Note: the PDK is modified. The flow below ran on ASAP7 with modified .lib files, in which the cells' delays, pin capacitances and power were randomly rescaled. The results are therefore not those of the original ASAP7. The other PDK files (.lef, .gds, wire RC) are unchanged.

### config.mk
export PLATFORM = asap7
export DESIGN_NAME = pipeline_hazard_ctrl
export DESIGN_NICKNAME = d
export VERILOG_FILES = /design/src/rtl/pipeline_hazard_ctrl.sv
export SDC_FILE = /design/constraint.sdc
export NUM_CORES = 1
export LEC_CHECK = 0
export ABC_AREA = 1
export BUFFER_PORTS_ARGS = -buffer_cell BUFx3_ASAP7_75t_R
export CAP_MARGIN = 10
export CORE_MARGIN = 2
export CORE_UTILIZATION = 59
export CORNER = TC
export DETAILED_ROUTE_END_ITERATION = 6
export PLACE_DENSITY = 0.89
export SYNTH_ARGS = -nofsm -noshare
export SYNTH_HDL_FRONTEND = slang
export SYNTH_SLANG_ARGS = --single-unit
export TC_NLDM_LIB_FILES = /design/modified/asap7sc7p5t_AO_RVT_TT_nldm_211120.lib /design/modified/asap7sc7p5t_INVBUF_RVT_TT_nldm_220122.lib /design/modified/asap7sc7p5t_OA_RVT_TT_nldm_211120.lib /design/modified/asap7sc7p5t_SIMPLE_RVT_TT_nldm_211120.lib /design/modified/asap7sc7p5t_SEQ_RVT_TT_nldm_220123.lib
### constraint.sdc
# times in ps, capacitances in fF
create_clock -name clk -period 930 [get_ports clk]
set_input_delay 232.5 -clock clk [delete_from_list [all_inputs] [get_ports clk]]
set_output_delay 232.5 -clock clk [all_outputs]
set_load 10 [all_outputs]
### src/rtl/pipeline_hazard_ctrl.sv
// Stall/flush sequencer for the 5-stage pipeline: load-use, branch, MDU hold.
// Ports: ID/EX hazard fields in; PC/IFID/IDEX/EXMEM controls, MDU status, stall stat out.
module pipeline_hazard_ctrl #(
    parameter int MUL_LAT = 4,
    parameter int DIV_LAT = 8,
    parameter int CNT_W   = 4,
    parameter int STAT_W  = 16
) (
    input  logic              clk,
    input  logic              reset,
    input  logic [4:0]        IFID_rs,
    input  logic [4:0]        IFID_rt,
    input  logic              IFID_useRt,
    input  logic              IDEX_MemRead,
    input  logic [4:0]        IDEX_dest,
    input  logic              EX_branchTaken,
    input  logic              EX_mduStart,
    input  logic              EX_mduIsDiv,
    input  logic              stat_clr,
    output logic              PC_write,
    output logic              IFID_write,
    output logic              IFID_flush,
    output logic              IDEX_write,
    output logic              IDEX_flush,
    output logic              EXMEM_flush,
    output logic              mdu_busy,
    output logic              mdu_done,
    output logic [STAT_W-1:0] stall_cnt
);

    typedef enum logic {
        S_IDLE = 1'b0,
        S_BUSY = 1'b1
    } state_t;

    localparam logic [CNT_W-1:0] MUL_INIT = CNT_W'(MUL_LAT - 1);
    localparam logic [CNT_W-1:0] DIV_INIT = CNT_W'(DIV_LAT - 1);
    localparam logic [CNT_W-1:0] CNT_ONE  = CNT_W'(1);

    state_t             r_state;
    logic [CNT_W-1:0]   r_cnt;
    logic [STAT_W-1:0]  r_stall_cnt;

    logic w_busy;
    logic w_acc;
    logic w_last;
    logic w_mstall;
    logic w_lu;

    assign w_busy   = (r_state == S_BUSY);
    assign w_acc    = (r_state == S_IDLE) && EX_mduStart;
    assign w_last   = w_busy && (r_cnt == CNT_ONE);
    // The first (accepting) cycle also stalls, so EX holds for exactly LAT cycles.
    assign w_mstall = w_acc || (w_busy && (r_cnt > CNT_ONE));

    assign w_lu = IDEX_MemRead && (IDEX_dest != 5'd0) &&
                  ((IDEX_dest == IFID_rs) ||
                   (IFID_useRt && (IDEX_dest == IFID_rt)));

    always_comb begin
        PC_write    = 1'b1;
        IFID_write  = 1'b1;
        IDEX_write  = 1'b1;
        IFID_flush  = 1'b0;
        IDEX_flush  = 1'b0;
        EXMEM_flush = 1'b0;
        if (reset) begin
            PC_write    = 1'b0;
            IFID_write  = 1'b0;
            IDEX_write  = 1'b0;
            IFID_flush  = 1'b1;
            IDEX_flush  = 1'b1;
            EXMEM_flush = 1'b1;
        end else if (w_mstall) begin
            // Freeze the front end; MEM sees bubbles while EX is occupied.
            PC_write    = 1'b0;
            IFID_write  = 1'b0;
            IDEX_write  = 1'b0;
            EXMEM_flush = 1'b1;
        end else if (EX_branchTaken) begin
            // Squashes the dependent instruction too, so a coincident
            // load-use needs no bubble.
            IFID_flush  = 1'b1;
            IDEX_flush  = 1'b1;
        end else if (w_lu) begin
            PC_write    = 1'b0;
            IFID_write  = 1'b0;
            IDEX_flush  = 1'b1;
        end
    end

    assign mdu_busy  = !reset && w_busy;
    assign mdu_done  = !reset && w_last;
    assign stall_cnt = r_stall_cnt;

    always_ff @(posedge clk) begin
        if (reset) begin
            r_state <= S_IDLE;
            r_cnt   <= '0;
        end else begin
            unique case (r_state)
                S_IDLE: begin
                    if (EX_mduStart) begin
                        r_cnt   <= EX_mduIsDiv ? DIV_INIT : MUL_INIT;
                        r_state <= S_BUSY;
                    end
                end
                S_BUSY: begin
                    r_cnt <= r_cnt - CNT_ONE;
                    if (r_cnt <= CNT_ONE) begin
                        r_state <= S_IDLE;
                    end
                end
            endcase
        end
    end

    always_ff @(posedge clk) begin
        if (stat_clr || reset) begin
            r_stall_cnt <= '0;
        end else if (!PC_write && (r_stall_cnt != '1)) begin
            r_stall_cnt <= r_stall_cnt + 1'b1;
        end
    end

endmodule

### asap7_excerpts/config.mk
# From asap7/config.mk (excerpt)
# A value set with ?= is a default, which the design's own settings replace.
export DONT_USE_CELLS          = *x1p*_ASAP7* *xp*_ASAP7*
export DONT_USE_CELLS          += SDF* ICG*
export IO_PLACER_H             ?= M4
export IO_PLACER_V             ?= M5
export PLACE_DENSITY ?= 0.60
export MIN_ROUTING_LAYER       ?= M2
export MIN_CLK_ROUTING_LAYER   ?= M4
export MAX_ROUTING_LAYER       ?= M7
### asap7_excerpts/tech.lef
# From asap7/lef/asap7_tech_1x_201209.lef (excerpt)
LAYER M1
  TYPE ROUTING ;
  DIRECTION VERTICAL ;
  PITCH 0.036 ;
  WIDTH 0.018 ;
END M1
LAYER M2
  TYPE ROUTING ;
  DIRECTION HORIZONTAL ;
  WIDTH 0.018 ;
  PITCH 0.045 0.036 ;
END M2
LAYER M3
  TYPE ROUTING ;
  DIRECTION VERTICAL ;
  PITCH 0.036 ;
  WIDTH 0.018 ;
END M3
LAYER M4
  TYPE ROUTING ;
  DIRECTION HORIZONTAL ;
  PITCH 0.048 ;
  WIDTH 0.024 ;
END M4
LAYER M5
  TYPE ROUTING ;
  DIRECTION VERTICAL ;
  PITCH 0.048 ;
  WIDTH 0.024 ;
END M5
LAYER M6
  TYPE ROUTING ;
  DIRECTION HORIZONTAL ;
  PITCH 0.064 ;
  WIDTH 0.032 ;
END M6
LAYER M7
  TYPE ROUTING ;
  DIRECTION VERTICAL ;
  PITCH 0.064 ;
  WIDTH 0.032 ;
  TYPE ROUTING ;
  DIRECTION VERTICAL ;
END M7
# From asap7/lef/asap7sc7p5t_28_R_1x_220121a.lef (excerpt)
SITE asap7sc7p5t
  CLASS CORE ;
  SIZE 0.054 BY 0.270 ;
END asap7sc7p5t
### asap7_excerpts/setRC.tcl
# From asap7/setRC.tcl (excerpt)
# Resistance in kohm and capacitance in fF, per um of wire. Final timing uses extracted values instead.
set_layer_rc -layer M2 -resistance 4.62311E-02 -capacitance 1.84542E-01
set_layer_rc -layer M3 -resistance 3.63251E-02 -capacitance 1.53955E-01
set_layer_rc -layer M4 -resistance 2.03083E-02 -capacitance 1.89434E-01
set_layer_rc -layer M5 -resistance 1.93005E-02 -capacitance 1.71593E-01
set_layer_rc -layer M6 -resistance 1.18619E-02 -capacitance 1.76146E-01
set_layer_rc -layer M7 -resistance 1.25311E-02 -capacitance 1.47030E-01
set_wire_rc -signal -resistance 3.23151E-02 -capacitance 1.73323E-01
set_wire_rc -clock -resistance 5.13971E-02 -capacitance 1.44549E-01
### asap7_excerpts/modified/cells.lib
/* Modified .lib (not the original ASAP7 values) */
/* Excerpt of the modified library that the flow read. Cells: for some kinds of gate, the type with
   the most total area after synthesis of run 1. Some cells of the worst setup path after layout of
   run 1 are included. Delay tables are given for some arcs of that path, cut to the rows and
   columns near its slews and loads. Where several tables fit an arc's edges, the slowest sets its
   delay; tables that set no delay on this path are left out. Further tables are examples, with
   their first few index points only. All files have the units and conditions of the first. Other
   cells, attributes and tables are omitted. */
/* /design/modified/asap7sc7p5t_AO_RVT_TT_nldm_211120.lib (modified) */
library (asap7sc7p5t_AO_RVT_TT_nldm_211120) {
  delay_model : table_lookup;
  capacitive_load_unit (1,ff);
  leakage_power_unit : "1pW";
  time_unit : "1ps";
  voltage_unit : "1V";
  input_threshold_pct_fall : 50;
  input_threshold_pct_rise : 50;
  nom_voltage : 0.7;
  output_threshold_pct_fall : 50;
  output_threshold_pct_rise : 50;
  slew_lower_threshold_pct_fall : 10;
  slew_lower_threshold_pct_rise : 10;
  slew_upper_threshold_pct_fall : 90;
  slew_upper_threshold_pct_rise : 90;
  lu_table_template (delay_template_7x7_x1) {
    variable_1 : input_net_transition;
    variable_2 : total_output_net_capacitance;
  }
  power_lut_template (power_template_7x7_x1) {
    variable_1 : input_transition_time;
    variable_2 : total_output_net_capacitance;
  }
  cell (AOI21x1_ASAP7_75t_R) {
    area : 0.11664;
    leakage_power () {
      value : 59.6707;
    }
    pin (Y) {
      direction : output;
      function : "(!A1 * !B) + (!A2 * !B)";
      max_capacitance : 23.04;
      timing () {
        related_pin : "A2";
        timing_sense : negative_unate;
        timing_type : combinational;
        cell_rise (delay_template_7x7_x1) {
          index_1 ("10, 20");
          index_2 ("11.52, 23.04");
          values ( \
            "55.1638, 100.987", \
            "57.9577, 103.808" \
          );
        }
        cell_fall (delay_template_7x7_x1) {
          index_1 ("5, 10, 20, 40");
          index_2 ("0.72, 1.44");
          values ( \
            "8.04533, 10.2091", \
            "9.29529, 11.4734", \
            "11.2938, 13.7622", \
            "14.2972, 17.2828" \
          );
        }
      }
      internal_power () {
        related_pin : "B";
        when : "(!A1 * !A2)";
        rise_power (power_template_7x7_x1) {
          index_1 ("5, 10");
          index_2 ("0.36, 0.72, 1.44");
          values ( \
            "0.35512, 0.360646, 0.367388", \
            "0.347077, 0.353949, 0.360167" \
          );
        }
      }
    }
    pin (A1) {
      direction : input;
      capacitance : 0.845515;
    }
    pin (A2) {
      direction : input;
      capacitance : 0.7321;
    }
    pin (B) {
      direction : input;
      capacitance : 0.862121;
    }
  }
}
/* /design/modified/asap7sc7p5t_INVBUF_RVT_TT_nldm_220122.lib (modified) */
library (asap7sc7p5t_INVBUF_RVT_TT_nldm_211120) {
  lu_table_template (delay_template_7x7_x1) {
    variable_1 : input_net_transition;
    variable_2 : total_output_net_capacitance;
  }
  cell (BUFx2_ASAP7_75t_R) {
    area : 0.0729;
    leakage_power () {
      value : 68.213;
    }
    pin (Y) {
      direction : output;
      function : "A";
      max_capacitance : 92.16;
    }
    pin (A) {
      direction : input;
      capacitance : 0.464823;
    }
  }
  cell (BUFx3_ASAP7_75t_R) {
    area : 0.08748;
    pin (Y) {
      direction : output;
      function : "A";
      max_capacitance : 92.16;
      timing () {
        related_pin : "A";
        timing_sense : positive_unate;
        timing_type : combinational;
        cell_rise (delay_template_7x7_x1) {
          index_1 ("5, 10, 20, 40, 80, 160, 320");
          index_2 ("1.44, 2.88, 5.76, 11.52");
          values ( \
            "20.5501, 23.7756, 29.4322, 39.9859", \
            "22.9247, 26.1342, 31.7872, 42.3528", \
            "27.3351, 30.5126, 36.1277, 46.58", \
            "34.3403, 37.6125, 43.3215, 53.9055", \
            "43.7956, 47.2459, 53.0079, 63.6", \
            "56.2062, 60.0627, 66.148, 76.7642", \
            "71.9404, 76.3666, 83.1852, 94.1266" \
          );
        }
      }
    }
    pin (A) {
      direction : input;
      capacitance : 0.547743;
    }
  }
  cell (INVx1_ASAP7_75t_R) {
    area : 0.04374;
    leakage_power () {
      value : 20.4635;
    }
    pin (Y) {
      direction : output;
      function : "!A";
      max_capacitance : 46.08;
      timing () {
        related_pin : "A";
        timing_sense : negative_unate;
        timing_type : combinational;
        cell_rise (delay_template_7x7_x1) {
          index_1 ("5, 10");
          index_2 ("0.72, 1.44, 2.88");
          values ( \
            "9.60094, 13.6793, 21.6499", \
            "12.0921, 16.1461, 24.0649" \
          );
        }
      }
    }
    pin (A) {
      direction : input;
      capacitance : 0.495942;
    }
  }
}
/* /design/modified/asap7sc7p5t_OA_RVT_TT_nldm_211120.lib (modified) */
library (asap7sc7p5t_OA_RVT_TT_nldm_211120) {
  lu_table_template (delay_template_7x7_x1) {
    variable_1 : input_net_transition;
    variable_2 : total_output_net_capacitance;
  }
  cell (OAI21x1_ASAP7_75t_R) {
    area : 0.11664;
    leakage_power () {
      value : 56.034;
    }
    pin (Y) {
      direction : output;
      function : "(!A1 * !A2) + (!B)";
      max_capacitance : 46.08;
      timing () {
        related_pin : "A1";
        timing_sense : negative_unate;
        timing_type : combinational;
        cell_rise (delay_template_7x7_x1) {
          index_1 ("5, 10, 20");
          index_2 ("0.72, 1.44");
          values ( \
            "11.5714, 14.7632", \
            "13.2704, 16.4942", \
            "16.7946, 20.1858" \
          );
        }
      }
    }
    pin (A1) {
      direction : input;
      capacitance : 0.734184;
    }
    pin (A2) {
      direction : input;
      capacitance : 0.628648;
    }
    pin (B) {
      direction : input;
      capacitance : 0.825455;
    }
  }
}
/* /design/modified/asap7sc7p5t_SIMPLE_RVT_TT_nldm_211120.lib (modified) */
library (asap7sc7p5t_SIMPLE_RVT_TT_nldm_211120) {
  lu_table_template (delay_template_7x7_x1) {
    variable_1 : input_net_transition;
    variable_2 : total_output_net_capacitance;
  }
  power_lut_template (power_template_7x7_x1) {
    variable_1 : input_transition_time;
    variable_2 : total_output_net_capacitance;
  }
  cell (AND2x4_ASAP7_75t_R) {
    area : 0.1458;
    leakage_power () {
      value : 128.816;
    }
    pin (Y) {
      direction : output;
      function : "(A * B)";
      max_capacitance : 184.32;
      timing () {
        related_pin : "A";
        timing_sense : positive_unate;
        timing_type : combinational;
        cell_rise (delay_template_7x7_x1) {
          index_1 ("5, 10, 20");
          index_2 ("2.88, 5.76");
          values ( \
            "20.9673, 24.9196", \
            "22.2996, 26.2599", \
            "24.7936, 28.7382" \
          );
        }
      }
    }
    pin (A) {
      direction : input;
      capacitance : 0.818256;
    }
    pin (B) {
      direction : input;
      capacitance : 0.789134;
    }
  }
  cell (NAND2x1_ASAP7_75t_R) {
    area : 0.08748;
    pin (Y) {
      direction : output;
      function : "(!A) + (!B)";
      max_capacitance : 46.08;
      timing () {
        related_pin : "A";
        timing_sense : negative_unate;
        timing_type : combinational;
        cell_rise (delay_template_7x7_x1) {
          index_1 ("5, 10");
          index_2 ("0.72, 1.44, 2.88, 5.76");
          values ( \
            "12.3487, 15.8761, 22.7561, 36.3956", \
            "14.3901, 18.0333, 24.8903, 38.5397" \
          );
        }
      }
    }
    pin (A) {
      direction : input;
      capacitance : 0.673324;
    }
    pin (B) {
      direction : input;
      capacitance : 0.673425;
    }
  }
  cell (NAND3x1_ASAP7_75t_R) {
    area : 0.16038;
    leakage_power () {
      value : 65.5122;
    }
    pin (Y) {
      direction : output;
      function : "(!A) + (!B) + (!C)";
      max_capacitance : 46.08;
      internal_power () {
        related_pin : "C";
        rise_power (power_template_7x7_x1) {
          index_1 ("5, 10, 20");
          index_2 ("0.72, 1.44, 2.88");
          values ( \
            "0.383105, 0.383067, 0.382714", \
            "0.375859, 0.377666, 0.378396", \
            "0.371805, 0.37001, 0.372397" \
          );
        }
      }
    }
    pin (A) {
      direction : input;
      capacitance : 0.879634;
    }
    pin (B) {
      direction : input;
      capacitance : 0.857024;
    }
    pin (C) {
      direction : input;
      capacitance : 0.82144;
    }
  }
  cell (NOR2x1_ASAP7_75t_R) {
    area : 0.08748;
    leakage_power () {
      value : 32.0045;
    }
    pin (Y) {
      direction : output;
      function : "(!A * !B)";
      max_capacitance : 46.08;
      timing () {
        related_pin : "A";
        timing_sense : negative_unate;
        timing_type : combinational;
        cell_fall (delay_template_7x7_x1) {
          index_1 ("20, 40, 80");
          index_2 ("0.72, 1.44, 2.88");
          values ( \
            "13.7976, 16.5911, 21.5102", \
            "18.2903, 22.2098, 28.3457", \
            "24.7313, 29.7026, 38.1764" \
          );
        }
      }
    }
    pin (A) {
      direction : input;
      capacitance : 0.941278;
    }
    pin (B) {
      direction : input;
      capacitance : 0.956149;
    }
  }
  cell (OR4x1_ASAP7_75t_R) {
    area : 0.10206;
    leakage_power () {
      value : 56.8492;
    }
    pin (Y) {
      direction : output;
      function : "(A) + (B) + (C) + (D)";
      max_capacitance : 46.08;
      timing () {
        related_pin : "A";
        timing_sense : positive_unate;
        timing_type : combinational;
        cell_rise (delay_template_7x7_x1) {
          index_1 ("5, 10");
          index_2 ("0.72, 1.44");
          values ( \
            "18.2203, 22.359", \
            "20.5084, 24.6275" \
          );
        }
      }
    }
    pin (A) {
      direction : input;
      capacitance : 0.548481;
    }
    pin (B) {
      direction : input;
      capacitance : 0.507707;
    }
    pin (C) {
      direction : input;
      capacitance : 0.503955;
    }
    pin (D) {
      direction : input;
      capacitance : 0.521853;
    }
  }
  cell (XNOR2x2_ASAP7_75t_R) {
    area : 0.16038;
    pin (Y) {
      direction : output;
      function : "(A * B) + (!A * !B)";
      max_capacitance : 92.16;
      timing () {
        related_pin : "A";
        timing_sense : negative_unate;
        timing_type : combinational;
        when : "!B";
        cell_fall (delay_template_7x7_x1) {
          index_1 ("10, 20, 40");
          index_2 ("1.44, 2.88");
          values ( \
            "33.3071, 36.7203", \
            "36.2268, 39.6256", \
            "40.6083, 44.0116" \
          );
        }
      }
    }
    pin (A) {
      direction : input;
      capacitance : 0.651679;
    }
    pin (B) {
      direction : input;
      capacitance : 0.630033;
    }
  }
  cell (XOR2x2_ASAP7_75t_R) {
    area : 0.16038;
    leakage_power () {
      value : 138.791;
    }
    pin (Y) {
      direction : output;
      function : "(A * !B) + (!A * B)";
      max_capacitance : 92.16;
    }
    pin (A) {
      direction : input;
      capacitance : 0.616961;
    }
    pin (B) {
      direction : input;
      capacitance : 0.651261;
    }
  }
}
/* /design/modified/asap7sc7p5t_SEQ_RVT_TT_nldm_220123.lib (modified) */
library (asap7sc7p5t_SEQ_RVT_TT_nldm_220123) {
  lu_table_template (delay_template_7x7) {
    variable_1 : input_net_transition;
    variable_2 : total_output_net_capacitance;
  }
  power_lut_template (passive_power_template_7x1) {
    variable_1 : input_transition_time;
  }
  cell (DFFHQNx1_ASAP7_75t_R) {
    area : 0.2916;
    leakage_power () {
      value : 137.842;
    }
    pin (QN) {
      direction : output;
      function : "IQN";
      max_capacitance : 46.08;
      timing () {
        related_pin : "CLK";
        timing_sense : non_unate;
        timing_type : rising_edge;
        cell_rise (delay_template_7x7) {
          index_1 ("5, 10, 20");
          index_2 ("0.72, 1.44, 2.88");
          values ( \
            "60.0136, 66.2509, 76.4095", \
            "62.2225, 68.4668, 78.6276", \
            "66.3931, 72.6392, 82.7988" \
          );
        }
      }
    }
    pin (CLK) {
      direction : input;
      capacitance : 0.32282;
      internal_power () {
        when : "(!D * !QN)";
        fall_power (passive_power_template_7x1) {
          index_1 ("5, 10");
          values ( \
            "0.614006, 0.610333" \
          );
        }
      }
    }
    pin (D) {
      direction : input;
      capacitance : 0.379999;
    }
    ff (IQN,IQNN) {
      clocked_on : "CLK";
      next_state : "!D";
    }
  }
}
The following results are with the modified .lib, not the original.
[Cells and area after synthesis of run 1, for the excerpt's cell types]
Cells by type
  DFFHQNx1: number 21, area 6.124 um^2
  AOI21x1: number 22, area 2.566 um^2
  NAND3x1: number 16, area 2.566 um^2
  OAI21x1: number 19, area 2.216 um^2
  NOR2x1: number 23, area 2.012 um^2
  XOR2x2: number 11, area 1.764 um^2
  XNOR2x2: number 9, area 1.443 um^2
  NAND2x1: number 13, area 1.137 um^2
  INVx1: number 18, area 0.787 um^2
  BUFx2: number 6, area 0.437 um^2
  AND2x4: number 2, area 0.292 um^2
  OR4x1: number 1, area 0.102 um^2
  BUFx3: number 1, area 0.087 um^2
  types not in the excerpt (17): number 43, area 4.520 um^2
  total: number 205, area 26.054 um^2

[Cell delays on the worst setup path of the routed design of run 1]
Extracted parasitics: loads include the wires, and delays are computed at the effective capacitance, not at the whole load.
Start of the path
  path kind: input-to-output
  arrival at the input port: 232.5 ps
Arcs
  BUFx3: timing arc A to Y, transitions rise to rise, wire delay to the input 0.0 ps, input slew 0.2 ps, fanout 3, load 2.82 fF, arc delay 21.3 ps, arrival at the output 253.8 ps
  XNOR2x2: timing arc A to Y, transitions rise to fall, wire delay to the input 0.2 ps, input slew 17.0 ps, fanout 1, load 0.75 fF, arc delay 33.7 ps, arrival at the output 287.8 ps
  NAND2x1: timing arc A to Y, transitions fall to rise, wire delay to the input 0.1 ps, input slew 8.9 ps, fanout 2, load 2.21 fF, arc delay 21.2 ps, arrival at the output 309.0 ps
  NOR2x1: timing arc A to Y, transitions rise to fall, wire delay to the input 0.1 ps, input slew 31.1 ps, fanout 1, load 0.71 fF, arc delay 16.2 ps, arrival at the output 325.3 ps
  NAND2x1: timing arc B to Y, transitions fall to rise, wire delay to the input 0.1 ps, input slew 15.3 ps, fanout 1, load 0.77 fF, arc delay 14.4 ps, arrival at the output 339.7 ps
  AOI21x1: timing arc A2 to Y, transitions rise to fall, wire delay to the input 0.1 ps, input slew 16.9 ps, fanout 2, load 1.33 fF, arc delay 12.7 ps, arrival at the output 352.5 ps
  AOI21x1: timing arc A2 to Y, transitions fall to rise, wire delay to the input 0.1 ps, input slew 16.1 ps, fanout 18, load 14.52 fF, arc delay 67.3 ps, arrival at the output 419.9 ps
  BUFx3: timing arc A to Y, transitions rise to rise, wire delay to the input 3.3 ps, input slew 141.3 ps, fanout 1, load 10.32 fF, arc delay 70.7 ps, arrival at the output 493.9 ps
End of the path
  arrival time: 495.4 ps
  required time: 697.5 ps
  slack: 202.1 ps

The following results are with the modified .lib, not the original.
==> impl_results.md, run 1 <==
* Outcome: finished clean
* Post-CTS sizing at 0
* Worst r2r src: stall_cnt[0]
* Sw frac at 0.306
* P_int at between 0.04 and 0.05 mW
* Nets@finish at approximately 270
* Worst-Skew Late Latency at roughly 62 ps
* Routed WL per cell at about 1.6 um
* Final Max Slew Viols at 0
* Critical path class: input pin to primary output
* GR Layer Usage M2 at 0.0999
* Flop pwr share at 0.494
* Setup TNS at 0 ps
* Slack of the critical path at between 200 and 250 ps
* Largest net degree at the start of global routing at 19
* P_sw at around 0.019 mW
* Final weighted congestion in routability-driven placement at approximately 0.52
* Crit path required time at 698 ps
* Total track usage at 0.0532
* Total CTS buffers at 3
* Most common cell in the netlist: NOR2x1
* Buffers on Ports at 46
* H-tree Lvls at 1
* Vias in the first global route at ~1800
* Top cells by area, synth: DFFHQNx1 24%, AOI21x1 9.8%, NAND3x1 9.8%
* Die ar. at around 110 um^2
* DR DRC count at 0
* Hold Crit Class: register to register
* Drt total wl at roughly 470 um
* Leak Pwr at roughly 14 nW
* CTS max path bufs at 2
* Drt first pass iters at 2
* Cell Rows at 24
* Leading area contributor after synthesis: DFFHQNx1
* FF-to-FF setup slack at ~570 ps
* Area grow syn2layout at 17.3%
* Comb pwr share at 0.324
* Root Buffer: BUFx2
* Clock skew at around 6.0 ps
* Hold Crit Depth at 1
* M4 track demand over resource at 0.0297
* Arrival time of the worst setup path at around 500 ps
* Clk slew on worst S/H paths at between 30 and 40 ps
* Postcts setup bufs at 0
* I/O pin count at between 40 and 50
* Vias post-DR at ~1800
* Share of layout cells above drive strength 1 at 0.406
* Worst r2r dst: stall_cnt[3]
* Synth unique cells at 30
* GR peak layer: M3
* Post-Syn Instances at a little over 200
* Die width at roughly 11 um
* Slew @ Worst Pin at 198 ps
* Number of routed nets with antenna violations at 0
* Yosys top cell area share at 0.235
* Top cells by count, synth: 23 x NOR2x1, 22 x AOI21x1, 21 x DFFHQNx1, 19 x OAI21x1, 18 x INVx1
* First-pass GRT wire length at between 700 and 800 um
* R2r worst-path depth at 9
* Part of the Yosys area used for sequential elements at 0.235
* #FFs+latches synth at 21
* Hpwl dp at just under 400 um
* Clock share of power at 0.181
* Place WS at about 200 ps
* Post-synthesis cell area at ~26 um^2
* M3 Usage GRT at 0.112
* Vias per cell at roughly 6.0
* Total congestion overflow at 0
* Main synth FF type: DFFHQNx1
* Area of the core at between 40 and 50 um^2
* Final number of setup-violating endpoints at 0
* RSZ-0062 raised after global routing: false
* Final period utilization at 0.783
* CTS hold repair buffers at 0
* Async SR Flop Fraction at 0
* Starting DRT DRC Count at 25
* Post-Syn Area per Cell at roughly 0.13 um^2
* Die height at approximately 11 um
* Worst Setup Start Kind: input pin
* Slew headroom at 0.381
* Worst VDD drop at roughly 540 uV
* Critical-path top delay cell: BUFx3
* Fmax at between 1000 and 1500 MHz
* Critical path capture point type: primary output
* Crit-path cells: BUFx3 -> XNOR2x2 -> NAND2x1 -> NOR2x1 -> NAND2x1 -> AOI21x1 -> AOI21x1 -> BUFx3
* CP peak stage delay at roughly 70 ps
* Pwr Density at 2010 nW/um^2
* CP max FO at 18
* Hold EP: stall_cnt[15]
* Fin crit period at 728 ps
* Final hold violation count at 0
* Antenna cells at 0
* Number of max-cap violations at 0
* Synthesis warning total at 1
* Initial core utilization at 0.610
* CTS Sinks at 21
* CTS tree: built
* Hold path start: stall_cnt[15]
* Syn nets at ~230
==> logic make-up (layout without fill, tap and decap cells) <==
group                     Yosys count  count (layout)  share of synthesized area
AOI/OAI and AO/OA                  52              52                      0.224
and+or+nand+nor                    67              67                      0.298
buffers and inverters              45              84                      0.120
DFF                                21              21                      0.235
xor gates and xnor gates           20              20                      0.123
==> worst max-delay path, delay by kind of cell <==
kind | cells | cell delay (ps)
buffers and inverters | 2 | 92
AND/OR/NAND/NOR | 3 | 52
AO/OA/AOI/OAI | 2 | 80
XOR/XNOR | 1 | 34
==> power by group through the flow <==
stage	combinational [mW]	sequential (mW)	clock [mW]
after floorplan	0.0157	0.0315	0
after detailed placement	0.0200	0.0317	0
final	0.0199	0.0303	0.0111
after global placement	0.0199	0.0316	0
after global routing	0.0208	0.0304	0.0121
after CTS	0.0201	0.0304	0.0111
==> final cells by class <==
| class | instances | area, um^2 |
|---|---|---|
| Multi-Input combinational cell | 139 | 16.8 |
| Fill cell | 229 | 12.1 |
| Sequential cell | 21 | 6.12 |
| Timing Repair Buffer | 46 | 4.02 |
| Inverter | 34 | 1.92 |
| Tap cell | 48 | 1.40 |
| Clock buffer | 3 | 0.219 |
| Clock inverter | 1 | 0.0583 |
==> registers in the layout, indices dropped and copies added (netlist names) <==
name	flops
r_cnt	4
r_state	1
stall_cnt	16
==> worst max-delay path by stage <==
stage                       startpoint    endpoint  slack (ps)  cells past startpoint
after floorplan                  reset    PC_write         211                      7
after global placement    IDEX_dest[1]  IFID_write         204                      8
after detailed placement  IDEX_dest[1]  IFID_write         203                      8
after CTS                 IDEX_dest[1]  IFID_write         203                      8
after global routing      IDEX_dest[1]  IFID_write         190                      8
final                     IDEX_dest[1]  IFID_write         202                      8
==> cell usage in the layout, fill, tap and decap left out <==
master    count
OA21x2        3
BUFx3        46
NAND3x1      16
NAND2x2       3
OAI21x1      19
INVx2        13
DFFHQNx1     21
INVx6         1
OR4x1         1
AND2x2        2
INVx4         2
AO21x1        6
NOR3x2        1
AND2x4        2
NOR3x1        3
AO21x2        1
BUFx2         3
AOI21x1      22
XOR2x2       11
AND3x1        2
INVx1        18
NAND2x1      13
INVx8         1
AND4x1        1
XNOR2x2       9
OA211x2       1
NOR2x1       23
==> per-stage QoR <==
| stage | total power, mW | instances | hold WS [ps] | instance area, um^2 | utilization |
|---|---|---|---|---|---|
| 6_report | 0.0614 | 292 | 67.4 | 30.6 | 0.716 |
| 5_1_grt | 0.0633 | 292 | 71.0 | 30.6 | 0.716 |
| 4_1_cts | 0.0615 | 292 | 67.7 | 30.6 | 0.716 |
| 3_5_place_dp | 0.0517 | 288 | 68.6 | 30.3 | 0.709 |
| 3_3_place_gp | 0.0515 | 288 | 66.2 | 30.3 | 0.709 |
| 2_1_floorplan | 0.0473 | 205 | 64.4 | 26.1 | - |
==> routing by layer <==
metal	part of all wire	routed length [um]
M5	0.043	20
M6	0	0
M3	0.49	231
M2	0.35	166
M7	0	0
M4	0.11	50
No activity file was read; power rests on OpenSTA's default activity.
==> inputs of run 2 (changes only) <==
--- a/config.mk
+++ b/config.mk
@@ -9,10 +9,10 @@
 export BUFFER_PORTS_ARGS = -buffer_cell BUFx3_ASAP7_75t_R
 export CAP_MARGIN = 10
 export CORE_MARGIN = 2
-export CORE_UTILIZATION = 59
+export CORE_UTILIZATION = 50
 export CORNER = TC
 export DETAILED_ROUTE_END_ITERATION = 6
-export PLACE_DENSITY = 0.89
+export PLACE_DENSITY = 0.81
 export SYNTH_ARGS = -nofsm -noshare
 export SYNTH_HDL_FRONTEND = slang
 export SYNTH_SLANG_ARGS = --single-unit
==> constraint.sdc (replaced) <==
# times in ps, capacitances in fF
create_clock -name clk -period 605 [get_ports clk]
set_input_delay 151.25 -clock clk [delete_from_list [all_inputs] [get_ports clk]]
set_output_delay 151.25 -clock clk [all_outputs]
set_load 10 [all_outputs]
The following results are with the modified .lib, not the original.
==> impl_results.md, run 2 (same netlist as run 1, synthesis figures left out) <==
* Area grow syn2layout at 18.1%
* CTS max path bufs at 2
* Commonest non-fill, non-tap cell in the layout: BUFx3
* Nets@finish at around 270
* Number of routed nets with antenna violations at 0
* CTS Sinks at 21
* Most frequent cells in the layout: 47 x BUFx3, 23 x NOR2x1, 22 x AOI21x1
* Drt total wl at between 400 and 500 um
* Initial core utilization at 0.521
* Setup TNS at 0 ps
* Vias per cell at approximately 5.8
* Final Max Slew Viols at 0
* Largest net degree at the start of global routing at 16
* Critical path class: register to primary output
* Die height at around 11 um
* Total track usage at 0.0473
* CTS hold repair buffers at 0
* Total congestion overflow at 0
* Fmax at about 1800 MHz
* Worst Setup Start Kind: register
* Die width at ~11 um
* Root Buffer: BUFx2
* Worst-Skew Late Latency at about 62 ps
* Worst VDD drop at around 1000 uV
* Hold Crit Class: register to register
* Fin crit period at approximately 540 ps
* Vias in the first global route at about 1700
* Crit path required time at about 450 ps
* Routed WL per cell at 1.56 um
* Cell Rows at 26
* Final number of setup-violating endpoints at 0
* Sw frac at 0.304
* CP Buf/Inv Count at 3
* Arrival time of the worst setup path at about 390 ps
* Buffers on Ports at 46
* Postcts setup bufs at 0
* Final period utilization at 0.900
* Total CTS buffers at 3
* Hold Slack at 65.0 ps
* Clock share of power at 0.181
* Outcome: finished clean
* Comb pwr share at 0.325
* Starting DRT DRC Count at between 50 and 60
* Slack of the critical path at 60.6 ps
* CP peak stage delay at ~100 ps
* Drt first pass iters at 2
* Clock skew at 5.26 ps
* First-pass GRT wire length at between 700 and 800 um
* Crit-path leading delay family: flip-flops
* Antenna cells at 0
* CTS tree: built
* Number of max-cap violations at 0
* FF-to-FF setup slack at around 230 ps
* Critical path capture point type: primary output
* DR DRC count at 0
* CP max FO at 10
* Pwr Density at 3070 nW/um^2
* P_sw at ~0.029 mW
* Fillers at between 200 and 300
* Number of flip-flops in the largest register at 16
* Die ar. at between 100 and 150 um^2
* Post-CTS sizing at 0
* RSZ-0062 raised after global routing: false
* Flop pwr share at 0.494
* Slew headroom at 0.419
* Critical-path top delay cell: DFFHQNx1
* P_int at between 0.06 and 0.07 mW
* I/O pin count at between 40 and 50
* Vias post-DR at between 1500 and 2000
* Area of the core at 50.0 um^2
* Share of layout cells above drive strength 1 at 0.408
* Hpwl dp at just under 400 um
* Most frequent cell on the critical path: AND2x4
* Place WS at a little over 70 ps
* H-tree Lvls at 1
* Clk slew on worst S/H paths at approximately 43 ps
* Final hold violation count at 0
* Final weighted congestion in routability-driven placement at about 0.52
* Slew @ Worst Pin at ~190 ps
* Crit-path cells: INVx4 -> AND2x4 -> AO21x2 -> AND2x4 -> INVx8 -> AOI21x1 -> BUFx3
* Leak Pwr at ~14 nW
[run 2: cell type report]
| class | count | area (um^2) | share of cell area |
|---|---|---|---|
| clock buffer | 3 | 0.219 | 0.00711 |
| clock inverter | 1 | 0.0583 | 0.00190 |
| inverter | 34 | 1.92 | 0.0626 |
| multi-input combinational | 139 | 16.8 | 0.546 |
| sequential | 21 | 6.12 | 0.199 |
| tap | 52 | 1.52 | 0.0493 |
| timing repair buffer | 47 | 4.11 | 0.134 |
[run 2: per-layer routing]
metal	global-route usage	wire length [um]
M2	0.0952	169
M3	0.0954	223
M4	0.0225	45
M5	0.0168	26
M6	0	0
M7	0	0
[run 2: worst paths after layout]
check	to	startpoint	cells past startpoint
setup reg to reg	stall_cnt[7]	r_state	9
hold reg to reg	r_cnt[0]	r_cnt[0]	1
hold / removal	r_cnt[0]	r_cnt[0]	1
setup / recovery	PC_write	r_state	7
[run 2: stage by stage]
step           cells  utilization  total power, mW  cell area, um^2
2_1_floorplan    205            -           0.0726             26.1
3_3_place_gp     293        0.609           0.0796             30.5
3_5_place_dp     293        0.609           0.0796             30.5
4_1_cts          297        0.615           0.0950             30.8
5_1_grt          297        0.615           0.0973             30.8
6_report         297        0.615           0.0944             30.8
[run 2: worst register-to-register path, stage by stage (launching register included)]
cell and delay [ps]:
DFFHQNx1 102, INVx4 29, AND2x4 26, AO21x2 25
AND2x4 29, INVx8 12, AOI21x1 44, BUFx3 59
OAI21x1 17, AOI21x1 12
[run 2: power groups by stage]
stage | Sequential (mW) | Clock [mW] | Combinational (mW)
floorplan | 0.0485 | 0 | 0.0242
global placement | 0.0487 | 0 | 0.0309
detailed placement | 0.0486 | 0 | 0.0310
CTS | 0.0466 | 0.0173 | 0.0310
global route | 0.0467 | 0.0184 | 0.0321
finish | 0.0466 | 0.0171 | 0.0307
==> inputs of run 3 (changes only) <==
--- a/config.mk
+++ b/config.mk
@@ -6,13 +6,16 @@
 export NUM_CORES = 1
 export LEC_CHECK = 0
 export ABC_AREA = 1
+export ABC_CLOCK_PERIOD_IN_PS = 605
 export BUFFER_PORTS_ARGS = -buffer_cell BUFx3_ASAP7_75t_R
 export CAP_MARGIN = 10
+export CELL_PAD_IN_SITES_DETAIL_PLACEMENT = 0
+export CELL_PAD_IN_SITES_GLOBAL_PLACEMENT = 1
 export CORE_MARGIN = 2
-export CORE_UTILIZATION = 50
+export CORE_UTILIZATION = 38
 export CORNER = TC
 export DETAILED_ROUTE_END_ITERATION = 6
-export PLACE_DENSITY = 0.81
+export PLACE_DENSITY = 0.79
 export SYNTH_ARGS = -nofsm -noshare
 export SYNTH_HDL_FRONTEND = slang
 export SYNTH_SLANG_ARGS = --single-unit
The following results are with the modified .lib, not the original.
==> impl_results.md, run 3 (same netlist as run 1, synthesis figures left out) <==
* Outcome: finished clean
* Vias in the first global route at roughly 1700
* I/O pin count at 47
* Final number of setup-violating endpoints at 0
* CP peak stage delay at between 100 and 150 ps
* Leak Pwr at between 10 and 15 nW
* Pwr Density at around 3100 nW/um^2
* Clock share of power at 0.192
* Commonest non-fill, non-tap cell in the layout: BUFx3
* Crit path required time at between 400 and 500 ps
* CTS hold repair buffers at 0
* Critical path capture point type: primary output
* CTS max path bufs at 2
* Drt total wl at about 490 um
* Hpwl dp at ~400 um
* Total congestion overflow at 0
* Initial core utilization at 0.392
* Critical-path top delay cell: DFFHQNx1
* Buffers on Ports at 46
* Postcts setup bufs at 0
* Worst Setup Start Kind: register
* Antenna cells at 0
* CP Buf/Inv Count at 3
* Routed WL per cell at approximately 1.6 um
* CTS Sinks at 21
* R2r worst-path depth at 9
* P_int at a little under 0.07 mW
* Total CTS buffers at 3
* Clk slew on worst S/H paths at 40 ps
* FF-to-FF setup slack at approximately 240 ps
* H-tree Lvls at 1
* Most frequent cell on the critical path: AND2x4
* Number of routed nets with antenna violations at 0
* Setup TNS at 0 ps
* Fin crit period at approximately 500 ps
* Largest net degree at the start of global routing at 17
* Slew @ Worst Pin at 196 ps
* Arrival time of the worst setup path at around 350 ps
* Share of layout cells above drive strength 1 at 0.408
* Final weighted congestion in routability-driven placement at between 0.5 and 0.6
* Die height at approximately 12 um
* Number of flip-flops in the largest register at 16
* Crit-path cells: INVx4 -> AND2x4 -> AO21x2 -> AND2x4 -> INVx8 -> AOI21x1 -> BUFx3
* Worst-Skew Late Latency at 61 ps
* Nets@finish at 269
* Hold Crit Class: register to register
* Final period utilization at 0.830
* Fillers at between 300 and 400
* Slew headroom at 0.389
* Sequential cell area at 6.12 um^2
* Total track usage at 0.0406
* Area after DPL at ~31 um^2
* DR DRC count at 0
* CTS tree: built
* Area of the core at between 60 and 70 um^2
* Crit. path cell count at 7
* First-pass GRT wire length at 809 um
* Fmax at around 2000 MHz
* Worst VDD drop at 958 uV
* Vias post-DR at between 1500 and 2000
* Crit-path leading delay family: flip-flops
* Vias per cell at around 5.7
* Die width at 12.3 um
* Post-CTS sizing at 0
* Most frequent cells in the layout: 47 x BUFx3, 23 x NOR2x1, 22 x AOI21x1
* Final hold violation count at 0
* Hold Crit Depth at 1
* Area grow syn2layout at 19.0%
* Flop pwr share at 0.486
* Drt first pass iters at 2
* Area of the multi-input gates at approximately 17 um^2
* Comb pwr share at 0.322
* Critical path class: register to primary output
* Starting DRT DRC Count at 15
* Final Max Slew Viols at 0
* Sw frac at 0.299
* Root Buffer: BUFx2
* Number of max-cap violations at 0
* Clock skew at approximately 4.4 ps
* Cell area after layout at slightly above 30 um^2
* Cell Rows at 30
* CP max FO at 5
* Die ar. at 151 um^2
* RSZ-0062 raised after global routing: false
* P_sw at 0.0287 mW
-- run 3: cell types whose count changed in the layout (fill, tap and decap cells not counted), sizes merged --
cell	before	now
BUF	50	51
INV	35	34
-- run 3: power by group through the flow --
stage | Combinational (mW) | Clock, mW | Sequential, mW
CTS | 0.0312 | 0.0185 | 0.0467
detailed placement | 0.0312 | 0 | 0.0487
finish | 0.0308 | 0.0184 | 0.0467
floorplan | 0.0242 | 0 | 0.0485
global placement | 0.0311 | 0 | 0.0487
global route | 0.0324 | 0.0199 | 0.0468
-- run 3: worst paths after layout --
path,start,end
setup / recovery,r_state,PC_write
hold / removal,stall_cnt[15],stall_cnt[15]
setup reg to reg,stall_cnt[0],stall_cnt[11]
hold reg to reg,stall_cnt[15],stall_cnt[15]
-- run 3: layer usage --
layer	vias to the layer above	routed length (um)	track usage
M1	727	-	-
M2	912	195	0.0832
M3	77	214	0.0781
M4	16	60	0.0296
M5	0	15	0.00732
M6	0	0	0
M7	-	0	0
-- run 3: worst reg2reg max path: stages, from the launching register on --
cell,delay [ps]
DFFHQNx1,95
NOR2x1,27
NAND2x2,28
NOR3x2,31
NAND2x2,25
NOR2x1,20
NAND2x2,51
INVx6,45
OAI21x1,26
AOI21x1,13
-- run 3: final cells by class --
| type | instances | share of cell area |
|---|---|---|
| clock buffer | 4 | 0.00940 |
| sequential | 21 | 0.197 |
| tap | 60 | 0.0564 |
| timing repair buffer | 47 | 0.133 |
| multi-input combinational | 139 | 0.542 |
| inverter | 34 | 0.0621 |
-- run 3: through the flow --
| stage | setup slack, ps | hold slack (ps) | power, mW | instances | util |
|---|---|---|---|---|---|
| floorplan | 48.8 | 64.4 | 0.0726 | 205 | - |
| global placement | 109 | 66.2 | 0.0798 | 301 | 0.462 |
| detailed placement | 107 | 66.5 | 0.0798 | 301 | 0.462 |
| CTS | 99.1 | 65.8 | 0.0964 | 305 | 0.466 |
| global route | 85.6 | 68.9 | 0.0991 | 305 | 0.466 |
| finish | 103 | 65.3 | 0.0959 | 305 | 0.466 |
